This run uses the ASAP7 PDK with modified .lib files. The gates' delay, capacitance and power values were changed, so the results differ from those of the original ASAP7. The other PDK files (.lef, .gds, wire RC) are unchanged.

## config.mk

```make
export PLATFORM = asap7
export DESIGN_NAME = uart_cmd_master_flat
export DESIGN_NICKNAME = d
export VERILOG_FILES = /design/src/rtl/uart_cmd_master_if.sv /design/src/rtl/uart_cmd_master.sv /design/src/flat_wrapper.sv
export SDC_FILE = /design/constraint.sdc
export NUM_CORES = 1
export LEC_CHECK = 0
export ABC_AREA = 1
export BUFFER_PORTS_ARGS = -buffer_cell BUFx2_ASAP7_75t_R
export CORE_AREA = 1 1 16.1 16.3
export CORNER = TC
export CTS_BUF_LIST = BUFx2_ASAP7_75t_R
export CTS_CLUSTER_DIAMETER = 15
export DETAILED_ROUTE_END_ITERATION = 8
export DIE_AREA = 0 0 17.1 17.3
export PLACE_DENSITY = 0.81
export SETUP_SLACK_MARGIN = 5.0
export SLEW_MARGIN = 15
export SYNTH_ARGS = -nofsm -noshare
export SYNTH_HDL_FRONTEND = slang
export SYNTH_SLANG_ARGS = --single-unit
export TC_NLDM_LIB_FILES = /design/modified/asap7sc7p5t_AO_RVT_TT_nldm_211120.lib /design/modified/asap7sc7p5t_INVBUF_RVT_TT_nldm_220122.lib /design/modified/asap7sc7p5t_OA_RVT_TT_nldm_211120.lib /design/modified/asap7sc7p5t_SIMPLE_RVT_TT_nldm_211120.lib /design/modified/asap7sc7p5t_SEQ_RVT_TT_nldm_220123.lib
```

## constraint.sdc

```tcl
# times in ps, capacitances in fF
create_clock -name clk -period 494 [get_ports clk]
set_input_delay 74.1 -clock clk [delete_from_list [all_inputs] [get_ports clk]]
set_output_delay 74.1 -clock clk [all_outputs]
set_load 3 [all_outputs]
```

## src/rtl/uart_cmd_master_if.sv

```systemverilog
// Word-level UART bridge and memory port bundle for the command master.
// The master modport is the command engine side; slave is the bridge/memory side.
interface uart_cmd_master_if;
   logic        uart_rx_empty;
   logic        uart_read;
   logic        uart_read_response;
   logic [31:0] uart_read_data;
   logic        uart_write;
   logic [31:0] uart_write_data;
   logic        uart_write_response;
   logic        mem_req;
   logic        mem_we;
   logic [31:0] mem_addr;
   logic [31:0] mem_wdata;
   logic        mem_ack;
   logic [31:0] mem_rdata;

   modport master (
      input  uart_rx_empty, uart_read_response, uart_read_data,
      input  uart_write_response, mem_ack, mem_rdata,
      output uart_read, uart_write, uart_write_data,
      output mem_req, mem_we, mem_addr, mem_wdata
   );

   modport slave (
      output uart_rx_empty, uart_read_response, uart_read_data,
      output uart_write_response, mem_ack, mem_rdata,
      input  uart_read, uart_write, uart_write_data,
      input  mem_req, mem_we, mem_addr, mem_wdata
   );
endinterface

```

## src/rtl/uart_cmd_master.sv

```systemverilog
// Command engine: pulls command words from the UART bridge, runs ping/read/write
// on the memory port and returns one reply word per command.
module uart_cmd_master #(
   parameter int unsigned TIMEOUT_CYCLES = 1024,
   parameter logic [31:0] ACK_WORD       = 32'h0000_0001,
   parameter logic [31:0] NACK_WORD      = 32'hFFFF_FFFF
) (
   input  logic       clk,
   input  logic       reset,
   uart_cmd_master_if.master bus,
   output logic       busy,
   output logic [7:0] error_count
);
   localparam int TW = $clog2(TIMEOUT_CYCLES + 1);
   localparam logic [7:0] OP_PING  = 8'h50;
   localparam logic [7:0] OP_READ  = 8'h52;
   localparam logic [7:0] OP_WRITE = 8'h57;

   typedef enum logic [3:0] {
      IDLE, RX_REQ, RX_WAIT, RX_DRAIN, DECODE,
      MEM, TX_REQ, TX_WAIT, TX_DRAIN
   } state_t;

   state_t        state, state_nx;
   logic [1:0]    idx;
   logic [7:0]    opc;
   logic [31:0]   addr_q, wdata_q, reply_q;
   logic [TW-1:0] tcnt;
   logic [7:0]    err_q;

   logic is_ping, is_read, is_write, need_more, tmo;

   assign is_ping   = (opc == OP_PING);
   assign is_read   = (opc == OP_READ);
   assign is_write  = (opc == OP_WRITE);
   assign need_more = is_write && (idx == 2'd1);
   assign tmo       = (tcnt == TW'(TIMEOUT_CYCLES - 1));

   always_ff @(posedge clk) begin
      if (reset) state <= IDLE;
      else       state <= state_nx;
   end

   always_comb begin
      state_nx = state;
      unique case (state)
         IDLE:     if (!bus.uart_rx_empty) state_nx = RX_REQ;
         RX_REQ:   state_nx = RX_WAIT;
         RX_WAIT:  if (bus.uart_read_response) state_nx = RX_DRAIN;
         RX_DRAIN: begin
            if (!bus.uart_read_response) begin
               if (idx == 2'd0)    state_nx = DECODE;
               else if (need_more) state_nx = RX_REQ;
               else                state_nx = MEM;
            end
         end
         DECODE: begin
            unique case (1'b1)
               is_read, is_write: state_nx = RX_REQ;
               default:           state_nx = TX_REQ;
            endcase
         end
         MEM:      if (bus.mem_ack || tmo) state_nx = TX_REQ;
         TX_REQ:   state_nx = TX_WAIT;
         TX_WAIT:  if (bus.uart_write_response) state_nx = TX_DRAIN;
         TX_DRAIN: if (!bus.uart_write_response) state_nx = IDLE;
         default:  state_nx = IDLE;
      endcase
   end

   always_comb begin
      bus.uart_read       = (state == RX_REQ);
      bus.uart_write      = (state == TX_REQ);
      bus.uart_write_data = reply_q;
      bus.mem_req         = (state == MEM);
      bus.mem_we          = (state == MEM) && is_write;
      bus.mem_addr        = addr_q;
      bus.mem_wdata       = wdata_q;
      busy                = (state != IDLE);
      error_count         = err_q;
   end

   // Datapath: operand slots, reply word, timeout counter, error counter.
   always_ff @(posedge clk) begin
      if (reset) begin
         idx     <= 2'd0;
         opc     <= 8'h00;
         addr_q  <= 32'h0;
         wdata_q <= 32'h0;
         reply_q <= 32'h0;
         tcnt    <= '0;
         err_q   <= 8'h00;
      end else begin
         tcnt <= (state == MEM) ? tcnt + TW'(1) : '0;
         unique case (state)
            IDLE: idx <= 2'd0;
            RX_WAIT: begin
               if (bus.uart_read_response) begin
                  unique case (idx)
                     2'd0:    opc     <= bus.uart_read_data[31:24];
                     2'd1:    addr_q  <= bus.uart_read_data;
                     default: wdata_q <= bus.uart_read_data;
                  endcase
               end
            end
            RX_DRAIN: begin
               if (!bus.uart_read_response && idx != 2'd0 && need_more)
                  idx <= idx + 2'd1;
            end
            DECODE: begin
               unique case (1'b1)
                  is_ping: reply_q <= ACK_WORD;
                  is_read, is_write: idx <= 2'd1;
                  default: begin
                     reply_q <= NACK_WORD;
                     if (err_q != 8'hFF) err_q <= err_q + 8'd1;
                  end
               endcase
            end
            MEM: begin
               if (bus.mem_ack) begin
                  reply_q <= is_write ? ACK_WORD : bus.mem_rdata;
               end else if (tmo) begin
                  reply_q <= NACK_WORD;
                  if (err_q != 8'hFF) err_q <= err_q + 8'd1;
               end
            end
            default: ;
         endcase
      end
   end
endmodule

```

## src/flat_wrapper.sv

```systemverilog
// flat-port wrapper written by rule: the top's interface ports become plain ports
module uart_cmd_master_flat 
#(
   parameter int unsigned TIMEOUT_CYCLES = 1024,
   parameter logic [31:0] ACK_WORD       = 32'h0000_0001,
   parameter logic [31:0] NACK_WORD      = 32'hFFFF_FFFF
)
  (clk, reset, busy, error_count, bus_uart_rx_empty, bus_uart_read_response, bus_uart_read_data, bus_uart_write_response, bus_mem_ack, bus_mem_rdata, bus_uart_read, bus_uart_write, bus_uart_write_data, bus_mem_req, bus_mem_we, bus_mem_addr, bus_mem_wdata);
  uart_cmd_master_if bus_i ();
  input  logic clk;
  input  logic reset;
  output logic busy;
  output logic [7:0] error_count;
  input wire logic [$bits(bus_i.uart_rx_empty)-1:0] bus_uart_rx_empty;
  input wire logic [$bits(bus_i.uart_read_response)-1:0] bus_uart_read_response;
  input wire logic [$bits(bus_i.uart_read_data)-1:0] bus_uart_read_data;
  input wire logic [$bits(bus_i.uart_write_response)-1:0] bus_uart_write_response;
  input wire logic [$bits(bus_i.mem_ack)-1:0] bus_mem_ack;
  input wire logic [$bits(bus_i.mem_rdata)-1:0] bus_mem_rdata;
  output wire logic [$bits(bus_i.uart_read)-1:0] bus_uart_read;
  output wire logic [$bits(bus_i.uart_write)-1:0] bus_uart_write;
  output wire logic [$bits(bus_i.uart_write_data)-1:0] bus_uart_write_data;
  output wire logic [$bits(bus_i.mem_req)-1:0] bus_mem_req;
  output wire logic [$bits(bus_i.mem_we)-1:0] bus_mem_we;
  output wire logic [$bits(bus_i.mem_addr)-1:0] bus_mem_addr;
  output wire logic [$bits(bus_i.mem_wdata)-1:0] bus_mem_wdata;
  assign bus_i.uart_rx_empty = bus_uart_rx_empty;
  assign bus_i.uart_read_response = bus_uart_read_response;
  assign bus_i.uart_read_data = bus_uart_read_data;
  assign bus_i.uart_write_response = bus_uart_write_response;
  assign bus_i.mem_ack = bus_mem_ack;
  assign bus_i.mem_rdata = bus_mem_rdata;
  assign bus_uart_read = bus_i.uart_read;
  assign bus_uart_write = bus_i.uart_write;
  assign bus_uart_write_data = bus_i.uart_write_data;
  assign bus_mem_req = bus_i.mem_req;
  assign bus_mem_we = bus_i.mem_we;
  assign bus_mem_addr = bus_i.mem_addr;
  assign bus_mem_wdata = bus_i.mem_wdata;
  uart_cmd_master #(.TIMEOUT_CYCLES(TIMEOUT_CYCLES), .ACK_WORD(ACK_WORD), .NACK_WORD(NACK_WORD)) u_core (.clk(clk), .reset(reset), .bus(bus_i), .busy(busy), .error_count(error_count));
endmodule
```

## asap7_excerpts/config.mk

```make
# Excerpt of asap7/config.mk
# A value set with ?= is a default, which the design's own settings replace.
export DONT_USE_CELLS          = *x1p*_ASAP7* *xp*_ASAP7*
export DONT_USE_CELLS          += SDF* ICG*
export IO_PLACER_H             ?= M4
export IO_PLACER_V             ?= M5
export PLACE_DENSITY ?= 0.60
export MIN_ROUTING_LAYER       ?= M2
export MIN_CLK_ROUTING_LAYER   ?= M4
export MAX_ROUTING_LAYER       ?= M7
```

## asap7_excerpts/tech.lef

```lef
# Excerpt of asap7/lef/asap7_tech_1x_201209.lef
LAYER M2
  TYPE ROUTING ;
  DIRECTION HORIZONTAL ;
  WIDTH 0.018 ;
  PITCH 0.045 0.036 ;
END M2
LAYER M3
  TYPE ROUTING ;
  DIRECTION VERTICAL ;
  PITCH 0.036 ;
  WIDTH 0.018 ;
END M3
LAYER M4
  TYPE ROUTING ;
  DIRECTION HORIZONTAL ;
  PITCH 0.048 ;
  WIDTH 0.024 ;
END M4
LAYER M5
  TYPE ROUTING ;
  DIRECTION VERTICAL ;
  PITCH 0.048 ;
  WIDTH 0.024 ;
END M5
LAYER M6
  TYPE ROUTING ;
  DIRECTION HORIZONTAL ;
  PITCH 0.064 ;
  WIDTH 0.032 ;
END M6
LAYER M7
  TYPE ROUTING ;
  DIRECTION VERTICAL ;
  PITCH 0.064 ;
  WIDTH 0.032 ;
  TYPE ROUTING ;
  DIRECTION VERTICAL ;
END M7
# Excerpt of asap7/lef/asap7sc7p5t_28_R_1x_220121a.lef
SITE asap7sc7p5t
  CLASS CORE ;
  SIZE 0.054 BY 0.270 ;
END asap7sc7p5t
```

## asap7_excerpts/setRC.tcl

```tcl
# Excerpt of asap7/setRC.tcl
# kohm/um and fF/um, for estimates until the routed wires are extracted.
set_layer_rc -layer M2 -resistance 4.62311E-02 -capacitance 1.84542E-01
set_layer_rc -layer M3 -resistance 3.63251E-02 -capacitance 1.53955E-01
set_layer_rc -layer M4 -resistance 2.03083E-02 -capacitance 1.89434E-01
set_layer_rc -layer M5 -resistance 1.93005E-02 -capacitance 1.71593E-01
set_layer_rc -layer M6 -resistance 1.18619E-02 -capacitance 1.76146E-01
set_layer_rc -layer M7 -resistance 1.25311E-02 -capacitance 1.47030E-01
set_wire_rc -signal -resistance 3.23151E-02 -capacitance 1.73323E-01
set_wire_rc -clock -resistance 5.13971E-02 -capacitance 1.44549E-01
```

## asap7_excerpts/modified/cells.lib

```liberty
/* modified .lib (not the original values) */
/* An excerpt, not the whole library; the values are the modified ones that the flow read. It holds,
   for a selection of cell families, the type with the most instances after synthesis (run 1). It
   also covers part of the worst setup path after synthesis (run 1). Delay tables are given for some
   arcs of that path, cut to the rows and columns near its slews and loads. Further tables are
   examples, with their first few index points only. Units and nominal conditions, the same in each
   file, are given once. Everything else is left out. */
/* /design/modified/asap7sc7p5t_AO_RVT_TT_nldm_211120.lib (modified) */
library (asap7sc7p5t_AO_RVT_TT_nldm_211120) {
  delay_model : table_lookup;
  capacitive_load_unit (1,ff);
  leakage_power_unit : "1pW";
  time_unit : "1ps";
  voltage_unit : "1V";
  input_threshold_pct_fall : 50;
  input_threshold_pct_rise : 50;
  nom_voltage : 0.7;
  output_threshold_pct_fall : 50;
  output_threshold_pct_rise : 50;
  slew_lower_threshold_pct_fall : 10;
  slew_lower_threshold_pct_rise : 10;
  slew_upper_threshold_pct_fall : 90;
  slew_upper_threshold_pct_rise : 90;
  lu_table_template (delay_template_7x7_x1) {
    variable_1 : input_net_transition;
    variable_2 : total_output_net_capacitance;
  }
  power_lut_template (power_template_7x7_x1) {
    variable_1 : input_transition_time;
    variable_2 : total_output_net_capacitance;
  }
  cell (AOI21x1_ASAP7_75t_R) {
    area : 0.11664;
    leakage_power () {
      value : 130.768;
    }
    pin (Y) {
      direction : output;
      function : "(!A1 * !B) + (!A2 * !B)";
      max_capacitance : 23.04;
      timing () {
        related_pin : "A2";
        timing_sense : negative_unate;
        timing_type : combinational;
        cell_rise (delay_template_7x7_x1) {
          index_1 ("10, 20, 40, 80");
          index_2 ("0.36, 0.72");
          values ( \
            "14.4911, 16.5071", \
            "17.7061, 20.0451", \
            "22.2575, 25.1005", \
            "28.4632, 32.2655" \
          );
        }
      }
      internal_power () {
        related_pin : "B";
        when : "(!A1 * !A2)";
        rise_power (power_template_7x7_x1) {
          index_1 ("5, 10");
          index_2 ("0.36, 0.72, 1.44");
          values ( \
            "0.25112, 0.255028, 0.259796", \
            "0.245433, 0.250293, 0.254689" \
          );
        }
      }
    }
    pin (A1) {
      direction : input;
      capacitance : 1.35727;
      rise_capacitance : 1.34057;
      fall_capacitance : 1.35727;
    }
    pin (A2) {
      direction : input;
      capacitance : 1.17521;
      rise_capacitance : 1.17521;
      fall_capacitance : 1.17421;
    }
    pin (B) {
      direction : input;
      capacitance : 1.38393;
      rise_capacitance : 1.38393;
      fall_capacitance : 1.38153;
    }
  }
}
/* /design/modified/asap7sc7p5t_INVBUF_RVT_TT_nldm_220122.lib (modified) */
library (asap7sc7p5t_INVBUF_RVT_TT_nldm_211120) {
  lu_table_template (delay_template_7x7_x1) {
    variable_1 : input_net_transition;
    variable_2 : total_output_net_capacitance;
  }
  cell (BUFx12f_ASAP7_75t_R) {
    area : 0.26244;
    pin (Y) {
      direction : output;
      function : "A";
      max_capacitance : 368.64;
      timing () {
        related_pin : "A";
        timing_sense : positive_unate;
        timing_type : combinational;
        cell_rise (delay_template_7x7_x1) {
          index_1 ("80, 160, 320");
          index_2 ("23.04, 46.08");
          values ( \
            "45.7867, 55.6388", \
            "56.6995, 66.5759", \
            "70.7597, 80.8858" \
          );
        }
      }
    }
    pin (A) {
      direction : input;
      capacitance : 2.46002;
      rise_capacitance : 2.46002;
      fall_capacitance : 2.45848;
    }
  }
  cell (BUFx2_ASAP7_75t_R) {
    area : 0.0729;
    leakage_power () {
      value : 95.4982;
    }
    pin (Y) {
      direction : output;
      function : "A";
      max_capacitance : 92.16;
    }
    pin (A) {
      direction : input;
      capacitance : 0.560993;
      rise_capacitance : 0.560993;
      fall_capacitance : 0.560941;
    }
  }
  cell (INVx1_ASAP7_75t_R) {
    area : 0.04374;
    leakage_power () {
      value : 39.9039;
    }
    pin (Y) {
      direction : output;
      function : "!A";
      max_capacitance : 46.08;
      timing () {
        related_pin : "A";
        timing_sense : negative_unate;
        timing_type : combinational;
        cell_rise (delay_template_7x7_x1) {
          index_1 ("5, 10, 20");
          index_2 ("0.72, 1.44, 2.88");
          values ( \
            "7.25251, 10.3333, 16.3543", \
            "9.13433, 12.1967, 18.1785", \
            "12.1729, 16.032, 22.2228" \
          );
        }
      }
    }
    pin (A) {
      direction : input;
      capacitance : 0.824504;
      rise_capacitance : 0.824504;
      fall_capacitance : 0.824131;
    }
  }
}
/* /design/modified/asap7sc7p5t_OA_RVT_TT_nldm_211120.lib (modified) */
library (asap7sc7p5t_OA_RVT_TT_nldm_211120) {
  lu_table_template (delay_template_7x7_x1) {
    variable_1 : input_net_transition;
    variable_2 : total_output_net_capacitance;
  }
  power_lut_template (power_template_7x7_x1) {
    variable_1 : input_transition_time;
    variable_2 : total_output_net_capacitance;
  }
  cell (OA21x2_ASAP7_75t_R) {
    area : 0.10206;
    leakage_power () {
      value : 133.367;
    }
    pin (Y) {
      direction : output;
      function : "(A1 * B) + (A2 * B)";
      max_capacitance : 92.16;
      timing () {
        related_pin : "A1";
        timing_sense : positive_unate;
        timing_type : combinational;
        cell_rise (delay_template_7x7_x1) {
          index_1 ("5, 10");
          index_2 ("1.44, 2.88");
          values ( \
            "34.0765, 40.0346", \
            "36.5336, 42.4876" \
          );
        }
      }
      internal_power () {
        related_pin : "B";
        when : "(!A1 * A2)";
        rise_power (power_template_7x7_x1) {
          index_1 ("5, 10, 20");
          index_2 ("1.44, 2.88");
          values ( \
            "0.245434, 0.257294", \
            "0.240201, 0.251704", \
            "0.234288, 0.239614" \
          );
        }
      }
    }
    pin (A1) {
      direction : input;
      capacitance : 0.709996;
      rise_capacitance : 0.700346;
      fall_capacitance : 0.709996;
    }
    pin (A2) {
      direction : input;
      capacitance : 0.74866;
      rise_capacitance : 0.747423;
      fall_capacitance : 0.74866;
    }
    pin (B) {
      direction : input;
      capacitance : 0.732997;
      rise_capacitance : 0.732997;
      fall_capacitance : 0.723342;
    }
  }
}
/* /design/modified/asap7sc7p5t_SIMPLE_RVT_TT_nldm_211120.lib (modified) */
library (asap7sc7p5t_SIMPLE_RVT_TT_nldm_211120) {
  lu_table_template (delay_template_7x7_x1) {
    variable_1 : input_net_transition;
    variable_2 : total_output_net_capacitance;
  }
  cell (AND2x2_ASAP7_75t_R) {
    area : 0.08748;
    leakage_power () {
      value : 136.305;
    }
    pin (Y) {
      direction : output;
      function : "(A * B)";
      max_capacitance : 92.16;
      timing () {
        related_pin : "A";
        timing_sense : positive_unate;
        timing_type : combinational;
        cell_rise (delay_template_7x7_x1) {
          index_1 ("5, 10");
          index_2 ("1.44, 2.88");
          values ( \
            "24.7232, 29.2821", \
            "26.2643, 30.8095" \
          );
        }
      }
    }
    pin (A) {
      direction : input;
      capacitance : 0.647657;
      rise_capacitance : 0.647657;
      fall_capacitance : 0.629938;
    }
    pin (B) {
      direction : input;
      capacitance : 0.705271;
      rise_capacitance : 0.704874;
      fall_capacitance : 0.705271;
    }
  }
  cell (NAND2x2_ASAP7_75t_R) {
    area : 0.1458;
    leakage_power () {
      value : 125.905;
    }
    pin (Y) {
      direction : output;
      function : "(!A) + (!B)";
      max_capacitance : 92.16;
      timing () {
        related_pin : "B";
        timing_sense : negative_unate;
        timing_type : combinational;
        cell_fall (delay_template_7x7_x1) {
          index_1 ("10, 20, 40");
          index_2 ("1.44, 2.88, 5.76");
          values ( \
            "12.503, 15.8085, 22.17", \
            "15.6537, 20.0446, 27.0006", \
            "19.6931, 25.7701, 35.2404" \
          );
        }
      }
    }
    pin (A) {
      direction : input;
      capacitance : 2.74853;
      rise_capacitance : 2.74853;
      fall_capacitance : 2.64198;
    }
    pin (B) {
      direction : input;
      capacitance : 2.91651;
      rise_capacitance : 2.91454;
      fall_capacitance : 2.91651;
    }
  }
  cell (NOR2x1_ASAP7_75t_R) {
    area : 0.08748;
    leakage_power () {
      value : 59.9058;
    }
    pin (Y) {
      direction : output;
      function : "(!A * !B)";
      max_capacitance : 46.08;
    }
    pin (A) {
      direction : input;
      capacitance : 1.21165;
      rise_capacitance : 1.16613;
      fall_capacitance : 1.21165;
    }
    pin (B) {
      direction : input;
      capacitance : 1.23079;
      rise_capacitance : 1.23079;
      fall_capacitance : 1.2278;
    }
  }
  cell (NOR2x2_ASAP7_75t_R) {
    area : 0.1458;
    pin (Y) {
      direction : output;
      function : "(!A * !B)";
      max_capacitance : 92.16;
      timing () {
        related_pin : "B";
        timing_sense : negative_unate;
        timing_type : combinational;
        cell_fall (delay_template_7x7_x1) {
          index_1 ("20, 40, 80, 160");
          index_2 ("1.44, 2.88, 5.76");
          values ( \
            "21.9551, 27.7977, 37.2309", \
            "28.6777, 36.7192, 48.9976", \
            "37.8625, 48.6284, 65.6279", \
            "50.5784, 65.1963, 88.3387" \
          );
        }
      }
    }
    pin (A) {
      direction : input;
      capacitance : 2.33626;
      rise_capacitance : 2.25379;
      fall_capacitance : 2.33626;
    }
    pin (B) {
      direction : input;
      capacitance : 2.4815;
      rise_capacitance : 2.4815;
      fall_capacitance : 2.47266;
    }
  }
  cell (OR4x1_ASAP7_75t_R) {
    area : 0.10206;
    leakage_power () {
      value : 75.5029;
    }
    pin (Y) {
      direction : output;
      function : "(A) + (B) + (C) + (D)";
      max_capacitance : 46.08;
      timing () {
        related_pin : "A";
        timing_sense : positive_unate;
        timing_type : combinational;
        cell_rise (delay_template_7x7_x1) {
          index_1 ("5, 10");
          index_2 ("0.72, 1.44");
          values ( \
            "26.4531, 32.4619", \
            "29.7751, 35.7555" \
          );
        }
      }
    }
    pin (A) {
      direction : input;
      capacitance : 0.846568;
      rise_capacitance : 0.846568;
      fall_capacitance : 0.841347;
    }
    pin (B) {
      direction : input;
      capacitance : 0.783634;
      rise_capacitance : 0.768325;
      fall_capacitance : 0.783634;
    }
    pin (C) {
      direction : input;
      capacitance : 0.777843;
      rise_capacitance : 0.762581;
      fall_capacitance : 0.777843;
    }
    pin (D) {
      direction : input;
      capacitance : 0.805469;
      rise_capacitance : 0.787805;
      fall_capacitance : 0.805469;
    }
  }
  cell (XOR2x2_ASAP7_75t_R) {
    area : 0.16038;
    leakage_power () {
      value : 201.008;
    }
    pin (Y) {
      direction : output;
      function : "(A * !B) + (!A * B)";
      max_capacitance : 92.16;
      timing () {
        related_pin : "A";
        timing_sense : positive_unate;
        timing_type : combinational;
        when : "!B";
        cell_rise (delay_template_7x7_x1) {
          index_1 ("5, 10");
          index_2 ("1.44, 2.88, 5.76");
          values ( \
            "38.7475, 45.3189, 56.5812", \
            "40.7766, 47.3435, 58.6057" \
          );
        }
      }
    }
    pin (A) {
      direction : input;
      capacitance : 1.105;
      rise_capacitance : 1.00698;
      fall_capacitance : 1.105;
    }
    pin (B) {
      direction : input;
      capacitance : 1.16644;
      rise_capacitance : 1.16644;
      fall_capacitance : 1.1572;
    }
  }
}
/* /design/modified/asap7sc7p5t_SEQ_RVT_TT_nldm_220123.lib (modified) */
library (asap7sc7p5t_SEQ_RVT_TT_nldm_220123) {
  lu_table_template (delay_template_7x7) {
    variable_1 : input_net_transition;
    variable_2 : total_output_net_capacitance;
  }
  power_lut_template (passive_power_template_7x1) {
    variable_1 : input_transition_time;
  }
  cell (DFFHQNx1_ASAP7_75t_R) {
    area : 0.2916;
    leakage_power () {
      value : 160.816;
    }
    pin (QN) {
      direction : output;
      function : "IQN";
      max_capacitance : 46.08;
      timing () {
        related_pin : "CLK";
        timing_sense : non_unate;
        timing_type : rising_edge;
        cell_rise (delay_template_7x7) {
          index_1 ("5, 10, 20");
          index_2 ("1.44, 2.88, 5.76, 11.52");
          values ( \
            "70.9091, 81.782, 100.013, 132.393", \
            "73.2809, 84.1561, 102.385, 134.765", \
            "77.7467, 88.6206, 106.851, 139.23" \
          );
        }
      }
    }
    pin (CLK) {
      direction : input;
      capacitance : 0.474736;
      rise_capacitance : 0.474467;
      fall_capacitance : 0.474736;
      internal_power () {
        when : "(!D * !QN)";
        fall_power (passive_power_template_7x1) {
          index_1 ("5, 10, 20");
          values ( \
            "0.573837, 0.570405, 0.564506" \
          );
        }
      }
    }
    pin (D) {
      direction : input;
      capacitance : 0.558822;
      rise_capacitance : 0.558822;
      fall_capacitance : 0.555706;
    }
    ff (IQN,IQNN) {
      clocked_on : "CLK";
      next_state : "!D";
    }
  }
}
```

Results with the modified .lib:
# Use of the excerpt's cells after synthesis (run 1)
[synth_cells_by_type] cell="INVx1" count=173 area_um2=7.567
[synth_cells_by_type] cell="OA21x2" count=139 area_um2=14.186
[synth_cells_by_type] cell="DFFHQNx1" count=129 area_um2=37.616
[synth_cells_by_type] cell="AOI21x1" count=78 area_um2=9.098
[synth_cells_by_type] cell="AND2x2" count=65 area_um2=5.686
[synth_cells_by_type] cell="BUFx2" count=37 area_um2=2.697
[synth_cells_by_type] cell="NAND2x2" count=32 area_um2=4.666
[synth_cells_by_type] cell="NOR2x1" count=21 area_um2=1.837
[synth_cells_by_type] cell="XOR2x2" count=7 area_um2=1.123
[synth_cells_by_type] cell="NOR2x2" count=5 area_um2=0.729
[synth_cells_by_type] cell="BUFx12f" count=3 area_um2=0.787
[synth_cells_by_type] cell="OR4x1" count=1 area_um2=0.102
[synth_cells_by_type] cell="types not in the excerpt (17)" count=129 area_um2=14.434
[synth_cells_by_type] cell="total" count=819 area_um2=100.529

# Slew, load and delay along the worst setup path after synthesis (run 1)
# Ideal clock, no wire load.
[synth_launch] kind="register -> register" launch_clock_arrival_ps=0.0
[synth_arcs] cell="DFFHQNx1" pins="CLK->QN" edge_in_out="rise->rise" input_transition_ps=0.0 fanout=4 load_fF=3.63 arc_delay_ps=84.1 t_out_ps=84.1
[synth_arcs] cell="NOR2x1" pins="A->Y" edge_in_out="rise->fall" input_transition_ps=59.3 fanout=2 load_fF=1.99 arc_delay_ps=52.7 t_out_ps=136.8
[synth_arcs] cell="NAND2x1" pins="A->Y" edge_in_out="fall->rise" input_transition_ps=55.2 fanout=1 load_fF=1.18 arc_delay_ps=41.1 t_out_ps=178.0
[synth_arcs] cell="AOI21x1" pins="A2->Y" edge_in_out="rise->fall" input_transition_ps=42.3 fanout=3 load_fF=5.17 arc_delay_ps=41.7 t_out_ps=219.7
[synth_arcs] cell="NOR2x2" pins="B->Y" edge_in_out="fall->rise" input_transition_ps=57.3 fanout=2 load_fF=3.31 arc_delay_ps=45.4 t_out_ps=265.0
[synth_arcs] cell="NOR2x2" pins="B->Y" edge_in_out="rise->fall" input_transition_ps=56.5 fanout=4 load_fF=4.88 arc_delay_ps=51.5 t_out_ps=316.5
[synth_arcs] cell="NOR2x2" pins="B->Y" edge_in_out="fall->rise" input_transition_ps=55.7 fanout=4 load_fF=8.79 arc_delay_ps=71.2 t_out_ps=387.7
[synth_arcs] cell="BUFx12f" pins="A->Y" edge_in_out="rise->rise" input_transition_ps=95.1 fanout=10 load_fF=29.15 arc_delay_ps=50.5 t_out_ps=438.2
[synth_arcs] cell="NAND2x2" pins="B->Y" edge_in_out="rise->fall" input_transition_ps=35.2 fanout=1 load_fF=1.17 arc_delay_ps=17.7 t_out_ps=455.9
[synth_arcs] cell="AOI21x1" pins="A2->Y" edge_in_out="fall->rise" input_transition_ps=20.1 fanout=1 load_fF=0.56 arc_delay_ps=19.0 t_out_ps=474.9
[synth_path_end] arrival_ps=474.9 required_time_ps=464.4 slack_ps=-10.5

Results with the modified .lib:
==> metrics, run 1 <==
status finished, final reports clean; Max Freq 2050 MHz; Synth Cell Area between 100 and 150 um2; routed wl M3 about 920 um; CTS H-tree lvls 4; CP Class reg2reg; port bufs between 150 and 200; Ys Warns 1; DRT antenna net count 0; DRC violations left 0; setup repair after global routing missed its margin yes; Slew Viols, Final 0; worst-path maximum fanout 31; area of the die 296 um2; sequential-to-total area share from yosys stat between 30 and 40%; site row count between 50 and 60; Setup Skew roughly 11 ps; wire per inst 1.75 um; clk root buf BUFx2; Slowest-stage cell, CP DFFHQNx1; drt pass-1 iters 4; setup violators final 0; wl on M2 824 um; syn_nets approximately 900; worst vdd ir 4570 uV; xor and xnor fraction of the mapped netlist area under 10%; initial core utilization about 44%; Max transition margin roughly a quarter; Final #Nets 1117; CTS buffer count 17; P_leak ~100 nW; number of max-cap violations 0; Ports between 150 and 200; Layout area overhead 20.4%; Simple-Gate Fraction of Synth Area a little under a fifth; Worst setup EP type flip-flop; clk buf depth 2; max incr delay on CP between 80 and 90 ps; Cell Pwr Density just over 10000 mW/mm2; Hold Fails Final Rpt 0; vias approximately 7.3k; clock sinks approximately 130; Core Area about 230 um2; Die Y between 15 and 20 um; global route overflow 0; Crit path buffers/inverters 3; DP Area around 120 um2; ANT cells 0; post-synthesis compound-gate area fraction between 20 and 30%; synth top area cells DFFHQNx1 (37%), OA21x2 (14%), AOI21x1 (9.1%); share of post-route cells with drive strength above 1 a little over half; CP startpoint kind flip-flop; area leader, netlist DFFHQNx1; 1st-iter DRT viols 109; Adder-Cell Fraction of Synth Area 0%; pin count of the biggest net entering global routing 80; routed vias/inst about 6.3; critical path required time 580 ps; Clk pin slew, worst setup/hold paths 48 ps; main combinational cell family by area after synthesis compound AO/OA/AOI/OAI gates; Seq cells post-synth ~130; Die X approximately 17 um; worst-margin pin slew between 200 and 250 ps; Hold WC Path Type in2reg; aggregate routed wire length between 2000 and 2500 um; Distinct cells, synth 29; Crit path max-delay family simple AND/OR/NAND/NOR gates; Worst-Skew Late Latency 102 ps; vias in the first global route 7043; DP HPWL between 1000 and 1500 um; syn avg cell area ~0.12 um2; final critical-path share of the clock period between 90% and 100%; minimum clock period 488 ps; GRT Overall Usage under 10%; CP Data Arrival Time ~570 ps; TritonCTS clock tree built; design area between 100 and 150 um2; worst hold slack 21.7 ps; most frequent cells in the layout BUFx2 (227), INVx1 (175), OA21x2 (139); M4 WL approximately 250 um; Post-Synthesis Cells 819; leading cell type in the layout, fill and taps excluded BUFx2; critical path, cell by cell INVx1 -> AND2x2 -> AND2x6 -> INVx1 -> AND4x1 -> BUFx24 -> AOI21x1 -> NAND2x2 -> AOI21x1; first-pass GRT wire length roughly 3400 um; GPL Wtd Cong roughly 0.55; Synth top area share around 37%
-- report_power, final --
part	leakage [nW]	total [mW]	internal (mW)	switching [mW]
logic	79.0	0.628	0.314	0.314
registers	19.9	0.427	0.394	0.0328
clock network	1.53	0.187	0.0639	0.123
total	100	1.24	0.772	0.470
-- logic make-up after synthesis --
kind of cell,count (synthesis)
XOR/XNOR,8
AND/OR/NAND/NOR,183
flip-flops,129
buffers and inverters,225
AO/OA/AOI/OAI,274
-- path summary, 6_finish.rpt --
check | start | endpoint | slack [ps] | cells after the start
max | u_core.state[0] | u_core.bus.uart_write_data[1] | 6 | 9
min | bus_uart_read_data[13] | u_core.bus.mem_addr[13] | 22 | 3
max reg2reg | u_core.state[0] | u_core.bus.uart_write_data[1] | 6 | 9
min reg2reg | u_core.tcnt[0] | u_core.tcnt[0] | 98 | 1
-- metrics by stage --
step	total power, mW	setup TNS [ps]	instances	setup WS (ps)	util, %
after detailed placement	1.06	0	1095	6.33	50.6
after floorplan	0.950	0	819	0.276	-
final	1.24	0	1172	5.52	53.2
after CTS	1.24	0	1153	6.12	52.5
after global routing	1.28	-18.9	1172	-4.19	53.2
after global placement	1.05	0	1095	17.2	50.6
-- area by class of cell --
class | count | area (um2)
clock buffer | 17 | 1.24
clock inverter | 15 | 0.962
fill | 1123 | 107
inverter | 174 | 7.65
multi-input combinational | 465 | 49.6
sequential | 129 | 37.6
tap | 112 | 3.27
timing repair buffer | 260 | 20.7
-- worst register-to-register path: cells and delay by family, from the launching register on --
family	cells	stage delay [ps]
DFF	1	90
AOI/OAI and AO/OA	2	96
and+or+nand+nor	4	190
buffers and inverters	3	97
-- what timing repair did --
item                                    4_1_cts  5_1_grt
pin swaps                                     0        6
setup buffers                                 4        9
hold buffers                                 22       10
endpoints found under the setup margin       27       35
gates resized for setup                       0        1
endpoints found under the hold margin        43       20
-- flip-flops by register name, indices dropped and copies added, names as in the netlist --
name / cells
u_core.bus.mem_addr: 32
u_core.bus.mem_wdata: 32
u_core.bus.uart_write_data: 32
u_core.error_count: 8
u_core.idx: 2
u_core.opc: 8
u_core.state: 4
u_core.tcnt: 11
-- synthesized netlist by cell type --
cell and number:
NOR3x1 1, BUFx6f 1, NOR2x1 21, AND2x6 2, NOR2x2 5, OR4x1 1, AOI22x1 1, INVx2 1
AOI21x1 78, AO31x2 7, BUFx12f 3, INVx1 173, AND2x4 2, BUFx3 2, BUFx2 37, OAI21x1 4
BUFx8 4, NAND2x2 32, AND3x1 31, BUFx16f 4, OA21x2 139, XNOR2x2 1, OA211x2 2, AND4x1 10
AND2x2 65, AO21x1 43, XOR2x2 7, DFFHQNx1 129, NAND2x1 13
-- metal layers --
metal / up-vias / GRT usage, % / part of all wire [%]
M7: - / 0 / 0
M6: 0 / 0 / 0
M5: 0 / 2.44 / 2.9
M4: 79 / 4.95 / 12
M3: 391 / 15.2 / 45
M2: 3838 / 19.3 / 40
M1: 3037 / - / -
Power figures use the tool's default switching activity.
==> run 2, diff against run 1 <==
--- a/config.mk
+++ b/config.mk
@@ -7,12 +7,12 @@
 export LEC_CHECK = 0
 export ABC_AREA = 1
 export BUFFER_PORTS_ARGS = -buffer_cell BUFx2_ASAP7_75t_R
-export CORE_AREA = 1 1 16.1 16.3
+export CORE_AREA = 1 1 13.8 19
 export CORNER = TC
 export CTS_BUF_LIST = BUFx2_ASAP7_75t_R
 export CTS_CLUSTER_DIAMETER = 15
 export DETAILED_ROUTE_END_ITERATION = 8
-export DIE_AREA = 0 0 17.1 17.3
+export DIE_AREA = 0 0 14.8 20
 export PLACE_DENSITY = 0.81
 export SETUP_SLACK_MARGIN = 5.0
 export SLEW_MARGIN = 15
Results with the modified .lib:
==> metrics, run 2 (synthesis gave the netlist of run 1 again) <==
final setup margin 9.34 ps (+3.82 ps); number of max-cap violations 0 (unchanged); RR Startpoint u_core.state[0]; worst-path maximum fanout 31 (unchanged); Final #Nets 1121 (+0.36%); GPL Wtd Cong 0.551 (+0.51%); pin count of the biggest net entering global routing 79 (-1.3%); crit path from u_core.state[0]; drt pass-1 iters 4 (unchanged); Max Freq 2060 MHz (+0.79%); leading cell type in the layout, fill and taps excluded BUFx2; Inst Count DP 1108 (+1.2%); hold path start reset; wl on M2 716 um (-13%); Clk pin slew, worst setup/hold paths 46 ps (-3 ps); M4 WL 255 um (+2.8%); DRT antenna net count 0 (unchanged); initial core utilization 44.3% (+0.14 points); CP Class reg2reg; Core Area 227 um2 (-0.31%); Layout fillers 1117 (-0.53%); Ports 179 (unchanged); final critical-path share of the clock period 98.1% (-0.77 points); global route overflow 0 (unchanged); Layout area overhead 22.4%; vias in the first global route 7213 (+2.4%); area of the die 296 um2 (about the same); clk root buf BUFx2; Cell Count, Final, Fillers Out 1195 (+2.0%); clock sinks 129 (unchanged); port bufs 178 (unchanged); ANT cells 0 (unchanged); Cell Pwr Density 10500 mW/mm2 (+2.8%); Hold WC Path Type in2reg; Die Y 20 um (+16%); DRC violations left 0 (unchanged); CP Data Arrival Time 571 ps (-4 ps); DP HPWL 1470 um (-1.6%); share of post-route cells with drive strength above 1 52.7% (+0.42 points); vias 7320 (-0.34%); P_leak 102 nW (+2.0%); site row count 66 (+18%); Die X 14.8 um (-13%); aggregate routed wire length 2070 um (+0.73%); GRT Overall Usage 8.46% (-0.028 points); setup violators final 0 (unchanged); Hold Fails Final Rpt 0 (unchanged); Power Total 1.30 mW (+4.5%); routed wl M3 1020 um (+11%); most frequent cells in the layout BUFx2 (227), INVx1 (172), OA21x2 (139); CTS buffer count 17 (unchanged); worst vdd ir 3800 uV (-17%); setup repair after global routing missed its margin yes; status finished, final reports clean; Setup Skew 9.60 ps (-1.35 ps); minimum clock period 485 ps (-3.82 ps); first-pass GRT wire length 3280 um (-2.4%); worst-margin pin slew 245 ps (+9.13 ps); design area 123 um2 (+1.6%); clk buf depth 2 (unchanged); CTS H-tree lvls 4 (unchanged); routed vias/inst 6.13 (-2.3%); 1st-iter DRT viols 110 (+0.92%); Worst-Skew Late Latency 101 ps (about the same); critical path required time 580 ps (about the same); CP startpoint kind flip-flop; Max transition margin 23.5% (-2.9 points); TritonCTS clock tree built; DP Area 115 um2 (about the same); Worst setup EP type flip-flop; Slew Viols, Final 0 (unchanged); dpl ws -12.1 ps (-18.5 ps); wire per inst 1.73 um (-1.2%)
run 2: changes by cell type in the layout (fill, tap and decap cells not counted), moves of 2 or more:
cell / change
BUFx12f: +2
BUFx6f: -5
BUFx16f: +2
INVx1: -3
BUFx3: +2
run 2: layer usage:
layer  part of all wire [%]  GRT usage, %  up-vias
M7                        0             0        -
M6                        0             0        0
M5                      3.8          2.82        0
M4                       12          4.81       80
M3                       49          17.1      406
M2                       35          16.6     3790
M1                        -             -     3044
run 2: final cells by class:
cell class              count  area (um2)  share of cell area (%)
clock buffers              17        1.24                    1.01
clock inverters            14       0.948                   0.770
inverters                 174        7.67                    6.23
multi-input cells         465        49.6                    40.3
flip-flops and latches    129        37.6                    30.6
well taps                 132        3.85                    3.13
repair buffers            264        22.2                    18.0
run 2: worst max-delay path: stages (launching register included):
cell and delay, ps:
DFFHQNx1 87, INVx1 27, AND2x2 49, AND2x6 44, INVx1 24, AND4x1 48, BUFx6f 49, AOI21x1 52
NAND2x2 39, AOI21x1 22
run 2: power by group:
part / total (mW) / internal (mW) / switching [mW]
Clock: 0.188 / 0.0641 / 0.124
Sequential: 0.426 / 0.394 / 0.0316
Combinational: 0.684 / 0.363 / 0.321
Total: 1.30 / 0.821 / 0.477
run 2: repair_timing:
item	4_1_cts	5_1_grt
hold buffers	25	8
endpoints found under the hold margin	49	16
setup buffers	11	8
endpoints found under the setup margin	31	35
pin swaps	5	25
gates resized for setup	4	9
gates cloned	1	3
run 2: worst paths after layout:
check,to,slack [ps],cells after the start
min reg2reg,u_core.tcnt[0],94,1
min,u_core.bus.uart_write_data[0],15,4
max,u_core.bus.uart_write_data[5],9,9
max reg2reg,u_core.bus.uart_write_data[5],9,9
run 2: through the flow:
stage                     setup TNS [ps]  hold WS, ps  util, %
after detailed placement            -229         99.0     50.8
after global placement             -45.6         97.3     50.8
final                                  0         15.0     54.2
after global routing               -8.89         4.80     54.2
after floorplan                        0         95.0        -
after CTS                              0        0.379     53.2
==> run 3, diff against run 2 <==
--- a/config.mk
+++ b/config.mk
@@ -9,7 +9,7 @@
 export BUFFER_PORTS_ARGS = -buffer_cell BUFx2_ASAP7_75t_R
 export CORE_AREA = 1 1 13.8 19
 export CORNER = TC
-export CTS_BUF_LIST = BUFx2_ASAP7_75t_R
+export CTS_BUF_LIST = BUFx16f_ASAP7_75t_R
 export CTS_CLUSTER_DIAMETER = 15
 export DETAILED_ROUTE_END_ITERATION = 8
 export DIE_AREA = 0 0 14.8 20
Results with the modified .lib:
==> metrics, run 3 (synthesis gave the netlist of run 1 again) <==
status finished, final reports clean; wire per inst 1.75 um (+0.96%); final critical-path share of the clock period 97.2% (-0.89 points); DRT antenna net count 0 (unchanged); number of max-cap violations 0 (unchanged); critical path required time 533 ps (-47 ps); M4 WL 247 um (-3.1%); worst-margin pin slew 267 ps (+22.6 ps); hold_buf cts 0 (-100%); site row count 66 (unchanged); Ports 179 (unchanged); CP Class reg2reg; Final #Nets 1081 (-3.6%); P_leak 104 nW (+1.6%); Die Y 20 um (unchanged); Hold WC Path Type in2reg; GRT Overall Usage 8.31% (-0.15 points); port bufs 178 (unchanged); share of post-route cells with drive strength above 1 50.7% (-1.9 points); top sig layer M5; most frequent cells in the layout BUFx2 (177), INVx1 (173), OA21x2 (139); clk root buf BUFx16f; Slew Viols, Final 0 (unchanged); clock sinks 129 (unchanged); CP startpoint kind flip-flop; Setup Skew 7.92 ps (-1.68 ps); wl on M2 715 um (-0.14%); 1st-iter DRT viols 114 (+3.6%); ANT cells 0 (unchanged); Power Total 1.58 mW (+22%); routed wl M3 978 um (-3.8%); GPL Wtd Cong 0.551 (unchanged); DP HPWL 1470 um (unchanged); Max Freq 2080 MHz (+0.91%); Inst Count DP 1108 (unchanged); Layout area overhead 22.9%; Max transition margin 16.4% (-7.1 points); clk buf depth 2 (unchanged); Worst-Skew Late Latency 72 ps (-28 ps); TritonCTS clock tree built; area of the die 296 um2 (unchanged); first-pass GRT wire length 3210 um (-2.1%); CP Data Arrival Time 520 ps (-51 ps); setup repair after global routing missed its margin no; DRC violations left 0 (unchanged); vias 7151 (-2.3%); Die X 14.8 um (unchanged); Hold Fails Final Rpt 0 (unchanged); aggregate routed wire length 2020 um (-2.4%); initial core utilization 44.3% (unchanged); Worst setup EP type flip-flop; global route overflow 0 (unchanged); Hold Path Depth 3 (-1); setup violators final 0 (unchanged); Cell Count, Final, Fillers Out 1155 (-3.3%); routed vias/inst 6.19 (+1.1%); worst-path maximum fanout 12 (-61%); Clk pin slew, worst setup/hold paths 14 ps (-32 ps); pin count of the biggest net entering global routing 79 (unchanged); CTS H-tree lvls 4 (unchanged); leading cell type in the layout, fill and taps excluded BUFx2; Core Area 227 um2 (unchanged); drt pass-1 iters 4 (unchanged); minimum clock period 480 ps (-4.38 ps); Cell Pwr Density 12800 mW/mm2 (+21%); vias in the first global route 7009 (-2.8%); CTS buffer count 17 (unchanged); Reg2Reg Depth 9 (unchanged); worst vdd ir 4260 uV (+12%)
==> run 3: changes by cell type in the layout (fill, tap and decap cells not counted), moves of 2 or more <==
cell,before,now
BUFx3,39,36
BUFx16f,2,18
BUFx2,227,177
BUFx12f,2,0
==> run 3: timing repair <==
item                                    4_1_cts  5_1_grt
gates cloned                                  0        1
endpoints found under the setup margin       31       40
resized for setup                             6        1
setup buffers                                 3       12
pin swaps                                     4       11
endpoints found under the hold margin         0        0
==> run 3: worst paths after layout <==
kind                                      from  slack [ps]                        endpoint
worst max-delay path            u_core.tcnt[3]          14  u_core.bus.uart_write_data[21]
worst min-delay path                     reset          36   u_core.bus.uart_write_data[0]
worst max register to register  u_core.tcnt[3]          14  u_core.bus.uart_write_data[21]
worst min register to register  u_core.tcnt[0]         101                  u_core.tcnt[0]
==> run 3: cell type report <==
| cell class | count | area (um2) |
|---|---|---|
| multi-input combinational | 465 | 49.6 |
| sequential | 129 | 37.6 |
| clock buffer | 17 | 5.45 |
| fill | 1141 | 104 |
| clock inverter | 14 | 0.948 |
| inverter | 174 | 7.65 |
| tap | 132 | 3.85 |
| timing repair buffer | 224 | 18.5 |
==> run 3: where the power goes <==
part | switching (mW) | internal [mW]
logic | 0.312 | 0.327
registers | 0.0328 | 0.400
clock network | 0.155 | 0.356
total | 0.500 | 1.08
==> run 3: per-stage QoR <==
| stage | instance area (um2) | hold slack, ps | util [%] | setup TNS (ps) | setup slack [ps] |
|---|---|---|---|---|---|
| floorplan | 101 | 95.0 | - | 0 | 0.276 |
| global placement | 115 | 97.3 | 50.8 | -45.6 | -6.92 |
| detailed placement | 115 | 99.0 | 50.8 | -229 | -12.1 |
| CTS | 122 | 32.5 | 53.8 | 0 | 6.73 |
| global route | 124 | 35.0 | 54.4 | 0 | 0.892 |
| finish | 124 | 36.3 | 54.4 | 0 | 13.7 |
==> run 3: worst max-delay path, cell delays in order, from the launching register on <==
cell,delay [ps]
DFFHQNx1,88
NOR2x1,52
AND3x2,56
AND3x1,45
NOR2x1,50
NOR2x2,33
BUFx3,31
BUFx10,37
NAND2x2,22
AOI21x1,21
==> run 3: layer usage <==
layer,GRT usage [%],vias up
M5,2.73,0
M6,0,0
M3,16.8,382
M4,4.66,87
M1,-,2964
M7,0,-
M2,16.4,3718
